$ cat src/rtl/k16_mem_responder_pkg.sv
// k16_mem_responder_pkg: shared bus definitions for the K16 memory responder.
// Return-source tags, the default I/O page base and a page-match helper.
package k16_mem_responder_pkg;

  // Where the data arriving next cycle should be routed.
  typedef enum logic [1:0] {
    RET_NONE = 2'd0,
    RET_CPU  = 2'd1,
    RET_VGA  = 2'd2,
    RET_IO   = 2'd3
  } ret_tag_t;

  localparam logic [15:0] IO_BASE_DEFAULT = 16'hFF00;
  localparam int unsigned IO_REG_AW       = 3;

  // True when an address page (upper byte) matches the I/O page.
  function automatic logic is_io_page(input logic [7:0] page, input logic [7:0] base_page);
    return (page == base_page);
  endfunction

endpackage

$ cat src/rtl/k16_mem_responder_if.sv
// k16_mem_responder_if: CPU bus, VGA fetch port and RAM port of the responder.
// master = CPU/VGA/RAM side (the environment), slave = the responder.
interface k16_mem_responder_if #(
  parameter int ADDR_W = 16
);
  logic              busy;
  logic [ADDR_W-1:0] address;
  logic [15:0]       data_out;
  logic              write;
  logic              hold;
  logic [15:0]       data_in;

  logic              vga_req;
  logic [ADDR_W-1:0] vga_addr;
  logic              vga_ack;
  logic [15:0]       vga_data;

  logic [ADDR_W-1:0] ram_addr;
  logic [15:0]       ram_wdata;
  logic              ram_we;
  logic [15:0]       ram_rdata;

  modport slave (
    input  busy, address, data_out, write, vga_req, vga_addr, ram_rdata,
    output hold, data_in, vga_ack, vga_data, ram_addr, ram_wdata, ram_we
  );

  modport master (
    output busy, address, data_out, write, vga_req, vga_addr, ram_rdata,
    input  hold, data_in, vga_ack, vga_data, ram_addr, ram_wdata, ram_we
  );
endinterface

$ cat src/rtl/k16_mem_responder_io_regs.sv
// k16_io_regs: 8 x 16 I/O register file, synchronous write, registered read.
// Only instantiated when K16_IO_PAGE_EN is defined.
module k16_io_regs (
  input  logic        i_clk,
  input  logic        i_rst_n,
  input  logic        i_we,
  input  logic [2:0]  i_waddr,
  input  logic [15:0] i_wdata,
  input  logic        i_re,
  input  logic [2:0]  i_raddr,
  output logic [15:0] o_rdata
);
  logic [15:0] r_regs [0:7];
  logic [15:0] r_rdata;

  // Register file storage: cleared on reset, written on accepted I/O writes.
  always_ff @(posedge i_clk or negedge i_rst_n) begin
    if (!i_rst_n) begin
      for (int i = 0; i < 8; i++) begin
        r_regs[i] <= 16'h0000;
      end
    end else if (i_we) begin
      r_regs[i_waddr] <= i_wdata;
    end
  end

  // Read port: data appears the cycle after the read is accepted.
  always_ff @(posedge i_clk or negedge i_rst_n) begin
    if (!i_rst_n) begin
      r_rdata <= 16'h0000;
    end else if (i_re) begin
      r_rdata <= r_regs[i_raddr];
    end
  end

  assign o_rdata = r_rdata;
endmodule

$ cat src/rtl/k16_mem_responder.sv
// k16_mem_responder: shares one synchronous RAM port between the K16 CPU bus
// and the VGA pixel fetcher. VGA normally wins a conflict, but a CPU that was
// stalled last cycle wins this one, so neither side waits more than 1 cycle.
// Optional feature macro: K16_IO_PAGE_EN (8 mirrored I/O registers on the
// IO_BASE page, accessed without touching the RAM port).
module k16_mem_responder
  import k16_mem_responder_pkg::*;
#(
  parameter int                ADDR_W  = 16,
  parameter logic [ADDR_W-1:0] IO_BASE = ADDR_W'(IO_BASE_DEFAULT)
) (
  input logic                      clk,
  input logic                      reset_n,
  k16_mem_responder_if.slave       bus
);
  logic              r_cpu_starved;
  ret_tag_t          r_cpu_ret;
  ret_tag_t          r_vga_ret;
  logic [15:0]       r_data_in;
  logic [15:0]       r_vga_data;

  logic              w_io_hit;
  logic              w_cpu_needs_ram;
  logic              w_grant_vga;
  logic              w_hold;
  logic              w_cpu_accept;
  logic [ADDR_W-1:0] w_ram_addr;
  logic              w_ram_we;
  ret_tag_t          w_cpu_ret_nxt;
  ret_tag_t          w_vga_ret_nxt;
  logic [15:0]       w_data_in;
  logic [15:0]       w_vga_data;

`ifdef K16_IO_PAGE_EN
  logic [15:0]       w_io_rdata;

  assign w_io_hit = bus.busy & is_io_page(bus.address[ADDR_W-1 -: 8], IO_BASE[ADDR_W-1 -: 8]);

  // I/O accesses never stall, so busy alone means accepted.
  k16_io_regs u_io_regs (
    .i_clk   (clk),
    .i_rst_n (reset_n),
    .i_we    (w_io_hit & bus.write),
    .i_waddr (bus.address[IO_REG_AW-1:0]),
    .i_wdata (bus.data_out),
    .i_re    (w_io_hit & ~bus.write),
    .i_raddr (bus.address[IO_REG_AW-1:0]),
    .o_rdata (w_io_rdata)
  );
`else
  logic              w_unused_io_base;

  assign w_io_hit         = 1'b0;
  assign w_unused_io_base = ^IO_BASE;
`endif

  // Arbitration: a starved CPU that needs the RAM blocks VGA for one cycle.
  assign w_cpu_needs_ram = bus.busy & ~w_io_hit;
  assign w_grant_vga     = bus.vga_req & ~(bus.busy & r_cpu_starved & w_cpu_needs_ram);
  assign w_hold          = reset_n & bus.busy & w_cpu_needs_ram & w_grant_vga;
  assign w_cpu_accept    = bus.busy & ~w_hold;

  // RAM port mux; writes are suppressed in reset so an in-flight access aborts.
  always_comb begin
    w_ram_addr = bus.address;
    w_ram_we   = 1'b0;
    if (w_grant_vga) begin
      w_ram_addr = bus.vga_addr;
      w_ram_we   = 1'b0;
    end else begin
      w_ram_addr = bus.address;
      w_ram_we   = reset_n & w_cpu_accept & bus.write & w_cpu_needs_ram;
    end
  end

  // Return tags for data arriving next cycle (CPU and VGA can return together).
  always_comb begin
    w_cpu_ret_nxt = RET_NONE;
    w_vga_ret_nxt = RET_NONE;
    if (w_cpu_accept & ~bus.write) begin
      w_cpu_ret_nxt = w_io_hit ? RET_IO : RET_CPU;
    end else begin
      w_cpu_ret_nxt = RET_NONE;
    end
    if (w_grant_vga) begin
      w_vga_ret_nxt = RET_VGA;
    end else begin
      w_vga_ret_nxt = RET_NONE;
    end
  end

  // CPU read data: pass returning data through, otherwise hold the last read.
  always_comb begin
    w_data_in = r_data_in;
    case (r_cpu_ret)
      RET_CPU: w_data_in = bus.ram_rdata;
`ifdef K16_IO_PAGE_EN
      RET_IO:  w_data_in = w_io_rdata;
`endif
      default: w_data_in = r_data_in;
    endcase
  end

  // VGA read data: valid alongside vga_ack, held afterwards.
  always_comb begin
    if (r_vga_ret == RET_VGA) begin
      w_vga_data = bus.ram_rdata;
    end else begin
      w_vga_data = r_vga_data;
    end
  end

  // Arbitration history, return tags and held read data.
  always_ff @(posedge clk or negedge reset_n) begin
    if (!reset_n) begin
      r_cpu_starved <= 1'b0;
      r_cpu_ret     <= RET_NONE;
      r_vga_ret     <= RET_NONE;
      r_data_in     <= 16'h0000;
      r_vga_data    <= 16'h0000;
    end else begin
      r_cpu_starved <= w_hold;
      r_cpu_ret     <= w_cpu_ret_nxt;
      r_vga_ret     <= w_vga_ret_nxt;
      r_data_in     <= w_data_in;
      r_vga_data    <= w_vga_data;
    end
  end

  assign bus.hold      = w_hold;
  assign bus.data_in   = w_data_in;
  assign bus.vga_ack   = (r_vga_ret == RET_VGA);
  assign bus.vga_data  = w_vga_data;
  assign bus.ram_addr  = w_ram_addr;
  assign bus.ram_wdata = bus.data_out;
  assign bus.ram_we    = w_ram_we;
endmodule

$ cat src/flat_wrapper.sv
// flat-port wrapper written by rule: the top's interface ports become plain ports
module k16_mem_responder_flat import k16_mem_responder_pkg::*;
#(
  parameter int                ADDR_W  = 16,
  parameter logic [ADDR_W-1:0] IO_BASE = ADDR_W'(IO_BASE_DEFAULT)
)
  (clk, reset_n, bus_busy, bus_address, bus_data_out, bus_write, bus_vga_req, bus_vga_addr, bus_ram_rdata, bus_hold, bus_data_in, bus_vga_ack, bus_vga_data, bus_ram_addr, bus_ram_wdata, bus_ram_we);
  k16_mem_responder_if #(.ADDR_W(ADDR_W)) bus_i ();
  input logic clk;
  input logic reset_n;
  input wire logic [$bits(bus_i.busy)-1:0] bus_busy;
  input wire logic [$bits(bus_i.address)-1:0] bus_address;
  input wire logic [$bits(bus_i.data_out)-1:0] bus_data_out;
  input wire logic [$bits(bus_i.write)-1:0] bus_write;
  input wire logic [$bits(bus_i.vga_req)-1:0] bus_vga_req;
  input wire logic [$bits(bus_i.vga_addr)-1:0] bus_vga_addr;
  input wire logic [$bits(bus_i.ram_rdata)-1:0] bus_ram_rdata;
  output wire logic [$bits(bus_i.hold)-1:0] bus_hold;
  output wire logic [$bits(bus_i.data_in)-1:0] bus_data_in;
  output wire logic [$bits(bus_i.vga_ack)-1:0] bus_vga_ack;
  output wire logic [$bits(bus_i.vga_data)-1:0] bus_vga_data;
  output wire logic [$bits(bus_i.ram_addr)-1:0] bus_ram_addr;
  output wire logic [$bits(bus_i.ram_wdata)-1:0] bus_ram_wdata;
  output wire logic [$bits(bus_i.ram_we)-1:0] bus_ram_we;
  assign bus_i.busy = bus_busy;
  assign bus_i.address = bus_address;
  assign bus_i.data_out = bus_data_out;
  assign bus_i.write = bus_write;
  assign bus_i.vga_req = bus_vga_req;
  assign bus_i.vga_addr = bus_vga_addr;
  assign bus_i.ram_rdata = bus_ram_rdata;
  assign bus_hold = bus_i.hold;
  assign bus_data_in = bus_i.data_in;
  assign bus_vga_ack = bus_i.vga_ack;
  assign bus_vga_data = bus_i.vga_data;
  assign bus_ram_addr = bus_i.ram_addr;
  assign bus_ram_wdata = bus_i.ram_wdata;
  assign bus_ram_we = bus_i.ram_we;
  k16_mem_responder #(.ADDR_W(ADDR_W), .IO_BASE(IO_BASE)) u_core (.clk(clk), .reset_n(reset_n), .bus(bus_i));
endmodule
$ cat config.mk
export PLATFORM = asap7
export DESIGN_NAME = k16_mem_responder_flat
export DESIGN_NICKNAME = d
export VERILOG_FILES = /design/src/rtl/k16_mem_responder_pkg.sv /design/src/rtl/k16_mem_responder_if.sv /design/src/rtl/k16_mem_responder_io_regs.sv /design/src/rtl/k16_mem_responder.sv /design/src/flat_wrapper.sv
export SDC_FILE = /design/constraint.sdc
export NUM_CORES = 1
export LEC_CHECK = 0
export BUFFER_PORTS_ARGS = -buffer_cell BUFx2_ASAP7_75t_R
export CAP_MARGIN = 20
export CORE_ASPECT_RATIO = 0.9
export CORE_UTILIZATION = 40
export CORNER = BC
export CTS_BUF_LIST = BUFx16f_ASAP7_75t_R
export DETAILED_ROUTE_END_ITERATION = 16
export GPL_ROUTABILITY_DRIVEN = 1
export HOLD_SLACK_MARGIN = 6.0
export PLACE_DENSITY_LB_ADDON = 0.15
export SYNTH_ARGS = -nofsm -noshare
export SYNTH_HDL_FRONTEND = slang
export SYNTH_HIERARCHICAL = 1
export SYNTH_MINIMUM_KEEP_SIZE = 0
export SYNTH_SLANG_ARGS = --single-unit
$ cat constraint.sdc
# times in ps, capacitances in fF
create_clock -name clk -period 140 [get_ports clk]
set_clock_uncertainty 5 [all_clocks]
set_input_delay 28 -clock clk [delete_from_list [all_inputs] [get_ports clk]]
set_output_delay 28 -clock clk [all_outputs]
set_load 0.5 [all_outputs]
==> impl_results.md, run 1 <==
- Vias/cell: 5.96
- Count of cell types in the netlist: 16
- Fraction of layout cells with a size suffix above 1: 72.0%
- CP startpoint: u_core/r_cpu_starved
- Die X: 10.5 um
- Post-synthesis compound-gate area fraction: 26.5%
- Largest family of logic cells by synthesized area: compound AO/OA/AOI/OAI gates
- Async SR Flop Fraction: 100%
- Xor/xnor share of the synthesized area: 0%
- Slack of the critical path: -51.2 ps
- Final setup fails: 60
- Reg clk slew, reported paths: 8 ps
- Root Driver: BUFx16f
- ANT nets after route: 0
- Critical path endpoint category: primary output
- Post-synth top area cell: DFFASRHQNx1
- Crit-path max FO: 6
- Crit path largest cell delay: 41 ps
- Arrival @ worst endpoint: 158 ps
- Critical path launch point type: register
- Num CTS Buffers: 5
- CP dominant cell by count: BUFx6f
- Register area: 13.3 um^2
- Worst EP required: 107 ps
- Relative slew margins: 77.1%
- Pwr per Cell Area: 30500 mW/mm^2
- Gr usage total: 8.19%
- Family with the most delay on the worst path: buffers and inverters
- P&R area growth vs syn: 61.3%
- Die Y: 9.66 um
- Synth top area share: 50.9%
- Crit-path cells: BUFx6f -> BUFx6f -> OA211x2 -> AO21x2 -> BUFx3
- Final Hold Fails: 0
- Fillers: 359
- CTS Buffer Depth: 2
- CTS tree: done
- Router iterations before antenna repair: 2
- Most frequent cell after synthesis: DFFASRHQNx1
- Via count of the routed design: 2269
- Worst Tran Pin Value: 73.4 ps
- Number of global-route vias before repair: 2251
- Max-cap violations: 0
- Cells after Synth: 171
- Final Critical Period: 191 ps
- Nets@finish: 394
- Starting density of the core: 40.7%
- Total core area: 64.1 um^2
- FMAX: 5.23 GHz
- Yosys warns: 33
- H-tree depth: 2
- Max VDD drop: 11.9 mV
- Leading post-synthesis cells by cell area: DFFASRHQNx1, OA21x2, NAND2x1
- Critical setup path kind: register to primary output
- Grt total ovfl: 0
- Max-slew violation count: 0
- Avg Inst Size Synth: 0.152 um^2
- Most common flop cell mapped by yosys: DFFASRHQNx1
- RSZ-0062 raised after global routing: yes
- # DRC: 0
- Initial DRC Count: 23
- Worst r2r src: u_core/r_cpu_ret[0]
- Diodes inserted: 0
- Yosys reg bits: 35
- Simple-gate share of the synthesized area: 11.9%
- Register area share after synthesis: 50.9%
- Failing checks: setup timing
- Adder-cell share of the synthesized area: 0%
- Hold Startpoint: bus_ram_rdata[7]
- Rows: 28
- Most frequent cells after synthesis: DFFASRHQNx1, NAND2x1, OA21x2
- Routability Congestion: 0.552
- First-pass GRT wire length: 1050 um
- Post-synthesis instance area: 26.1 um^2
- Status: complete, but fails checks
- Setup TNS: -2462 ps
- Die area: 101 um^2
- DP Wirelength: 472 um
- Routed len/inst: 1.78 um
- Pin count of the biggest net entering global routing: 35
- Ports: 136
- Hold Path Class: input port to register
- Crit share post-route: 137%
- Slowest CP cell: DFFASRHQNx1
- Clk Latency, worst-skew pair: 31 ps
- Buf/Inv on CP: 3
- Leakage: 24.5 nW
- CTS sink count: 35
- Port-buffer cells: 103
- Multi-input gate area: 11.4 um^2
- WHS: 9.00 ps
- DRT Wirelength: 677 um
-- path summary, 6_finish.rpt --
path                                               to  slack (ps)  cells after the start
worst max-delay path                 bus_ram_addr[14]         -51                      5
worst min-delay path              u_core/r_data_in[7]           9                      2
worst max register to register    u_core/r_data_in[2]         -10                      5
worst min register to register   u_core/r_data_in[12]          41                      2
max in group asynchronous       u_core/r_vga_data[12]          79                      3
min in group asynchronous        u_core/r_cpu_starved          13                      3
-- stage by stage --
stage / setup slack, ps / instances / utilization [%] / cell area [um^2] / power [mW]
2_1_floorplan: -6.24 / 205 / - / 27.6 / 0.577
3_3_place_gp: -20.6 / 357 / 56.9 / 36.5 / 0.714
3_5_place_dp: -20.5 / 357 / 56.9 / 36.5 / 0.716
4_1_cts: -49.1 / 378 / 63.9 / 41.0 / 1.26
5_1_grt: -55.7 / 381 / 65.6 / 42.0 / 1.32
6_report: -51.2 / 381 / 65.6 / 42.0 / 1.28
-- what timing repair did --
| item | in CTS | in global routing |
|---|---|---|
| pin swaps | 25 | 12 |
| setup buffers | 5 | 8 |
| gates cloned | 7 | 2 |
| hold endpoints to repair | 1 | 0 |
| hold buffers | 2 | 0 |
| setup endpoints to repair | 51 | 60 |
| gates resized for setup | 66 | 24 |
-- state kept, by name (all words and copies together), names as in the netlist --
signal,cells
u_core/r_vga_data,16
u_core/r_cpu_starved,1
u_core/r_cpu_ret,1
u_core/r_data_in,16
u_core/r_vga_ret,1
-- metal layers --
metal / part of all wire [%] / global-route usage (%) / routed length (um) / up-vias
M1: - / - / - / 836
M2: 37 / 16.8 / 249 / 1172
M3: 44 / 14.9 / 296 / 168
M4: 10 / 4.55 / 68 / 93
M5: 9.5 / 4.37 / 64 / 0
M6: 0 / 0 / 0 / 0
M7: 0 / 0 / 0 / -
-- placed cells by master, fill, tap and decap left out, drive strengths merged --
master	count
TIEHI	35
AO21	16
OA211	17
OAI21	1
BUF	147
OA21	32
DFFASRHQN	35
INV	7
NAND2	33
AND4	2
-- worst register-to-register path: cells and delay by family, from the launching register on --
kind            cells  stage delay [ps]
buf+inv             3               49
flops               1               56
compound gates      1               18
simple gates        1               10
-- power by group --
group | switching (mW) | internal (mW) | leakage (nW)
combinational | 0.135 | 0.240 | 18.5
clock | 0.155 | 0.329 | 1.70
sequential | 0.0366 | 0.385 | 4.25
total | 0.327 | 0.954 | 24.5
-- final cells by class --
type,instances,area share (%)
Multi-Input combinational cell,101,27.1
Timing Repair Buffer,142,29.1
Tie cell,35,3.64
Inverter,5,0.659
Clock inverter,2,0.277
Sequential cell,35,31.6
Tap cell,56,3.88
Clock buffer,5,3.81
-- cell families after synthesis --
group / after synthesis
buffers and inverters: 34
and+or+nand+nor: 35
other: 1
DFF: 35
AOI/OAI and AO/OA: 66
No activity file was read; power rests on OpenSTA's default activity.
==> run 2: changes to the inputs <==
ABC_AREA = 1   (was not set)
CORE_MARGIN = 3   (was not set)
SLEW_MARGIN = 15   (was not set)
==> impl_results.md, run 2 <==
- RSZ-0062 raised after global routing: yes
- Failing checks: setup timing
- # DRC: 0 (unchanged)
- Port-buffer cells: 103 (unchanged)
- ANT nets after route: 0 (unchanged)
- Via count of the routed design: 2144 (-5.5%)
- Vias/cell: 5.55 (-6.7%)
- Critical path endpoint category: primary output
- Max-cap violations: 0 (unchanged)
- Hold Path Class: input port to register
- Yosys reg bits: 35 (unchanged)
- Worst r2r src: u_core/r_vga_ret[1]
- Most common cell after layout, fill and taps aside: BUFx2
- Router iterations before antenna repair: 4 (+2)
- Final Critical Period: 186 ps (-5.05 ps)
- Number of global-route vias before repair: 2153 (-4.4%)
- Pwr per Cell Area: 29500 mW/mm^2 (-3.2%)
- Reg2reg setup slack: -5 ps (+5 ps)
- Initial DRC Count: 49 (+110%)
- Total core area: 61.8 um^2 (-3.6%)
- Max VDD drop: 8.94 mV (-25%)
- Ports: 136 (unchanged)
- Crit share post-route: 133% (-3.6 points)
- Wire length on M2: 191 um (-23%)
- Cells after Synth: 185 (+8.2%)
- Final setup fails: 55 (-8.3%)
- Avg Inst Size Synth: 0.142 um^2 (-6.9%)
- Count of cell types in the netlist: 14 (-2)
- M4 WL post-DR: 118 um (+74%)
- Grt total ovfl: 0 (unchanged)
- Slowest CP cell: DFFASRHQNx1
- DRT Wirelength: 807 um (+19%)
- Routability Congestion: 0.537 (-2.8%)
- Gr usage total: 4.70% (-3.5 points)
- Critical setup path kind: register to primary output
- DP Wirelength: 666 um (+41%)
- Nets@finish: 402 (+2.0%)
- Reg2reg path depth: 6 (+1)
- Fraction of layout cells with a size suffix above 1: 51.5% (-20 points)
- CTS sink count: 35 (unchanged)
- Rows: 27 (-3.6%)
- Pre-CTS setup slack: -11.7 ps (+8.80 ps)
- Slack of the critical path: -46.2 ps (+5.05 ps)
- Hold Startpoint: bus_ram_rdata[15]
- Post-synthesis instance area: 26.3 um^2 (+0.73%)
- Final instance area: 41.1 um^2 (-2.4%)
- Register area share after synthesis: 50.5% (-0.37 points)
- Routed len/inst: 2.09 um (+18%)
- Arrival @ worst endpoint: 153 ps (-5 ps)
- Post-synth top area cell: DFFASRHQNx1
- Starting density of the core: 42.5% (+1.8 points)
- FMAX: 5.37 GHz (+2.7%)
- Leakage: 22.2 nW (-9.4%)
- Most frequent cells after synthesis: NAND2x1, DFFASRHQNx1, BUFx2
- Num CTS Buffers: 5 (unchanged)
- Leading post-synthesis cells by cell area: DFFASRHQNx1, NAND2x1, OA21x2
- Pin count of the biggest net entering global routing: 36 (+2.9%)
- Min-Delay Endpoint: u_core/r_vga_data[15]
- Diodes inserted: 0 (unchanged)
- H-tree depth: 2 (unchanged)
- Worst EP required: 107 ps (about the same)
- Largest regs: u_core/r_data_in: 16 flops, u_core/r_vga_data: 16 flops
- Root Driver: BUFx16f
- Power consumption: 1.21 mW (-5.5%)
- First-pass GRT wire length: 1160 um (+10%)
- Die X: 14.5 um (+38%)
- Final Hold Fails: 0 (unchanged)
- Worst Tran Pin Value: 81.5 ps (+8.12 ps)
- Hold depth: 2 (unchanged)
- Crit-path max FO: 18 (+12)
- Synth top area share: 50.5% (-0.37 points)
- Async SR Flop Fraction: 100% (unchanged)
- Clk Latency, worst-skew pair: 30 ps (about the same)
- CTS Buffer Depth: 2 (unchanged)
- Critical path launch point type: register
- Reg clk slew, reported paths: 7 ps (about the same)
- Yosys warns: 33 (unchanged)
- R2r endpoint: u_core/r_vga_data[12]
- Placement Cell Area: 36.8 um^2 (+0.92%)
- Most frequent cell after synthesis: NAND2x1
- Die area: 199 um^2 (+96%)
- Max-slew violation count: 0 (unchanged)
- Crit path largest cell delay: 49 ps (+8 ps)
- Most common flop cell mapped by yosys: DFFASRHQNx1
- Die Y: 13.7 um (+42%)
- Crit-path cells: BUFx6f -> NAND2x1 -> OA21x2 -> BUFx2
- Status: complete, but fails checks
- Relative slew margins: 74.5% (-2.5 points)
- P&R area growth vs syn: 56.4%
- Most frequent cells in the layout: BUFx2, NAND2x1, BUFx3
- Routed length on M3: 348 um (+18%)
- CTS tree: done
- Post-Route Utilization: 66.4% (+0.83 points)
- Setup TNS: -2087 ps (+375 ps)
run 2: cell count changes in the layout (fill, tap and decap cells not counted), sizes merged:
cell and delta:
AND4 -2, NOR2 +18, OA21 -16, INV -1, NAND2 +33, BUF -10, NOR3 +1, AOI21 +1
OA211 -17
run 2: per-stage QoR:
step	cells	hold WS (ps)
3_5_place_dp	369	39.2
3_3_place_gp	369	38.7
2_1_floorplan	219	6.10
4_1_cts	380	8.18
5_1_grt	386	8.29
6_report	386	8.57
run 2: kinds of logic after synthesis:
logic type / synth area share (%)
simple gates: 28.6
compound gates: 12.4
buf+inv: 8.27
flops: 50.5
other cells: 0.167
run 2: per-layer routing:
metal	global-route usage [%]	part of all wire [%]	vias to the layer above
M1	-	-	817
M5	5.10	18	0
M3	8.20	43	155
M6	0	0	0
M4	3.87	15	114
M7	0	0	-
M2	6.47	24	1058
run 2: worst max path at each step:
stage                               startpoint                to  slack [ps]  cells after the start
final                      u_core/r_cpu_ret[0]   bus_data_in[11]         -46                      4
after global routing      u_core/r_cpu_starved   bus_ram_addr[7]         -51                      6
after CTS                 u_core/r_cpu_starved   bus_ram_addr[7]         -44                      6
after detailed placement              bus_busy   bus_ram_addr[7]         -12                      7
after global placement                bus_busy   bus_ram_addr[9]          -9                      7
after floorplan           u_core/r_cpu_starved  bus_ram_addr[10]          -7                      4
run 2: area by class of cell:
class | count | area [um^2]
clock buffer | 5 | 1.60
clock inverter | 1 | 0.0437
fill | 347 | 20.7
inverter | 5 | 0.233
multi-input combinational | 119 | 11.8
sequential | 35 | 13.3
tap | 54 | 1.57
tie | 35 | 1.53
timing repair buffer | 132 | 11.0
run 2: power breakdown:
group	internal, mW	switching, mW
clock	0.326	0.148
combinational	0.195	0.143
sequential	0.370	0.0287
run 2: worst max-delay path: cells and delay by family (launching register included):
kind                   cells  cell delay (ps)
AO/OA/AOI/OAI              1               18
AND/OR/NAND/NOR            1               14
buffers and inverters      2               37
flip-flops                 1               49
run 2: repair_timing:
| item | CTS | global route |
|---|---|---|
| resized for setup | 29 | 26 |
| endpoints found under the setup margin | 51 | 54 |
| pin swaps | 0 | 6 |
| cloned | 1 | 2 |
| hold buffers | 0 | 0 |
| setup buffers | 4 | 8 |
==> run 3: changes to the inputs <==
CORE_UTILIZATION = 47   (was 40)
clock period = 230 ps   (was 140 ps; I/O delays follow)
==> impl_results.md, run 3 (synthesis results as in run 2) <==
- Status: finished clean
- Relative slew margins: 77.0% (+2.4 points)
- DR top layer: M5
- Crit-path max FO: 32 (+14)
- Max-slew violation count: 0 (unchanged)
- Rows: 25 (-7.4%)
- Critical setup path kind: register to primary output
- Final Hold Fails: 0 (unchanged)
- Hold Path Class: input port to register
- CTS Buffer Depth: 2 (unchanged)
- M4 WL post-DR: 150 um (+27%)
- Number of global-route vias before repair: 1982 (-7.9%)
- Most frequent cells in the layout: BUFx2, NAND2x1, DFFASRHQNx1, TIEHIx1, NOR2x1
- Post-Route Utilization: 70.3% (+3.8 points)
- Num CTS Buffers: 5 (unchanged)
- FMAX: 4.63 GHz
- Final Critical Period: 216 ps
- Diodes inserted: 0 (unchanged)
- Largest regs: u_core/r_data_in: 16 flops, u_core/r_vga_data: 16 flops
- Wire length on M2: 177 um (-7.3%)
- Die area: 182 um^2 (-8.7%)
- RSZ-0062 raised after global routing: no
- Power consumption: 0.699 mW (-42%)
- Initial DRC Count: 63 (+29%)
- Critical path launch point type: register
- Vias/cell: 5.59 (+0.56%)
- Reg clk slew, reported paths: 8 ps (about the same)
- Crit share post-route: 93.8%
- DP Wirelength: 654 um (-1.8%)
- Gr usage total: 4.89% (+0.19 points)
- Final instance area: 37.1 um^2 (-9.6%)
- Router iterations before antenna repair: 2 (-2)
- Max-cap violations: 0 (unchanged)
- Arrival @ worst endpoint: 165 ps (+12 ps)
- Pin count of the biggest net entering global routing: 36 (unchanged)
- H-tree depth: 2 (unchanged)
- Via count of the routed design: 2022 (-5.7%)
- Family with the most delay on the worst path: buffers and inverters
- Pwr per Cell Area: 18800 mW/mm^2 (-36%)
- Starting density of the core: 49.7% (+7.2 points)
- Most common cell after layout, fill and taps aside: BUFx2
- Leakage: 18.5 nW (-17%)
- Routed length on M3: 284 um (-18%)
- Routed len/inst: 2.08 um (-0.64%)
- Buf/Inv on CP: 2 (unchanged)
- Critical path endpoint category: primary output
- # resized after CTS: 0 (-100%)
- Grt total ovfl: 0 (unchanged)
- Port-buffer cells: 103 (unchanged)
- Clk Latency, worst-skew pair: 31 ps (about the same)
- Crit path largest cell delay: 38 ps (-12 ps)
- P&R area growth vs syn: 41.4%
- Total core area: 52.9 um^2 (-14%)
- Setup TNS: 0 ps (+2087 ps)
- Setup Fix Bufs, Post-CTS: 0 (-4)
- First-pass GRT wire length: 1090 um (-6.0%)
- Fraction of layout cells with a size suffix above 1: 42.6% (-8.9 points)
- Placed cell count: 354 (-4.1%)
- Root Driver: BUFx16f
- Crit-path cells: BUFx3 -> NAND2x1 -> OA21x2 -> BUFx2
- Nets@finish: 380 (-5.5%)
- DRT Wirelength: 752 um (-6.8%)
- Max VDD drop: 6.76 mV (-24%)
- Layout Cells excl Fill: 362 (-6.2%)
- CTS sink count: 35 (unchanged)
- Die X: 13.9 um (-4.6%)
- Placement Cell Area: 35.4 um^2 (-3.9%)
- Die Y: 13.1 um (-4.4%)
- Slowest CP cell: DFFASRHQNx1
- Ports: 136 (unchanged)
- Final setup fails: 0 (-100%)
- ANT nets after route: 0 (unchanged)
- Worst Tran Pin Value: 73.8 ps (-7.73 ps)
- Worst EP required: 179 ps (+72 ps)
- Hold-fix buffers at CTS: 0 (unchanged)
- CTS tree: done
- Routability Congestion: 0.515 (-4.1%)
- # DRC: 0 (unchanged)
## run 3: cell count changes in the layout (fill, tap and decap cells not counted)
cell     delta
BUFx3      -40
BUFx2      +28
NOR2x1     +15
NOR2x2     -15
BUFx6f     -10
NAND2x1     +2
NAND2x2     -2
INVx1       +1
INVx2       +1
## run 3: per-stage QoR
stage	worst slack, ps	hold WS [ps]
5_1_grt	6.04	25.3
6_report	14.2	25.3
3_3_place_gp	30.0	38.8
4_1_cts	14.5	24.4
3_5_place_dp	28.8	39.2
2_1_floorplan	58.3	24.1
## run 3: cell type report
type	instances	area [um^2]
Fill cell	322	15.7
Sequential cell	35	13.3
Tap cell	50	1.46
Clock inverter	3	0.160
Multi-Input combinational cell	119	10.8
Clock buffer	5	1.60
Inverter	5	0.219
Tie cell	35	1.53
Timing Repair Buffer	110	8.12
## run 3: worst paths after layout
kind / start / to / slack (ps) / depth (start not counted)
max: u_core/r_cpu_ret[0] / bus_data_in[5] / 14 / 4
max in group asynchronous: reset_n / u_core/r_vga_data[12] / 169 / 2
min: bus_ram_rdata[15] / u_core/r_vga_data[15] / 25 / 2
min reg2reg: u_core/r_data_in[6] / u_core/r_data_in[6] / 39 / 2
max reg2reg: u_core/r_cpu_ret[0] / u_core/r_data_in[5] / 90 / 3
min in group asynchronous: reset_n / u_core/r_vga_data[8] / 34 / 2
## run 3: routing by layer
layer,global-route usage (%),vias to the layer above
M7,0,-
M6,0,0
M5,4.70,0
M4,5.33,100
M3,8.05,163
M2,6.76,984
M1,-,775
## run 3: power breakdown
group	internal (mW)	total, mW	switching, mW	leakage [nW]
logic	0.0870	0.166	0.0785	12.6
registers	0.225	0.238	0.0125	4.15
clock network	0.201	0.296	0.0946	1.71
total	0.513	0.699	0.186	18.5
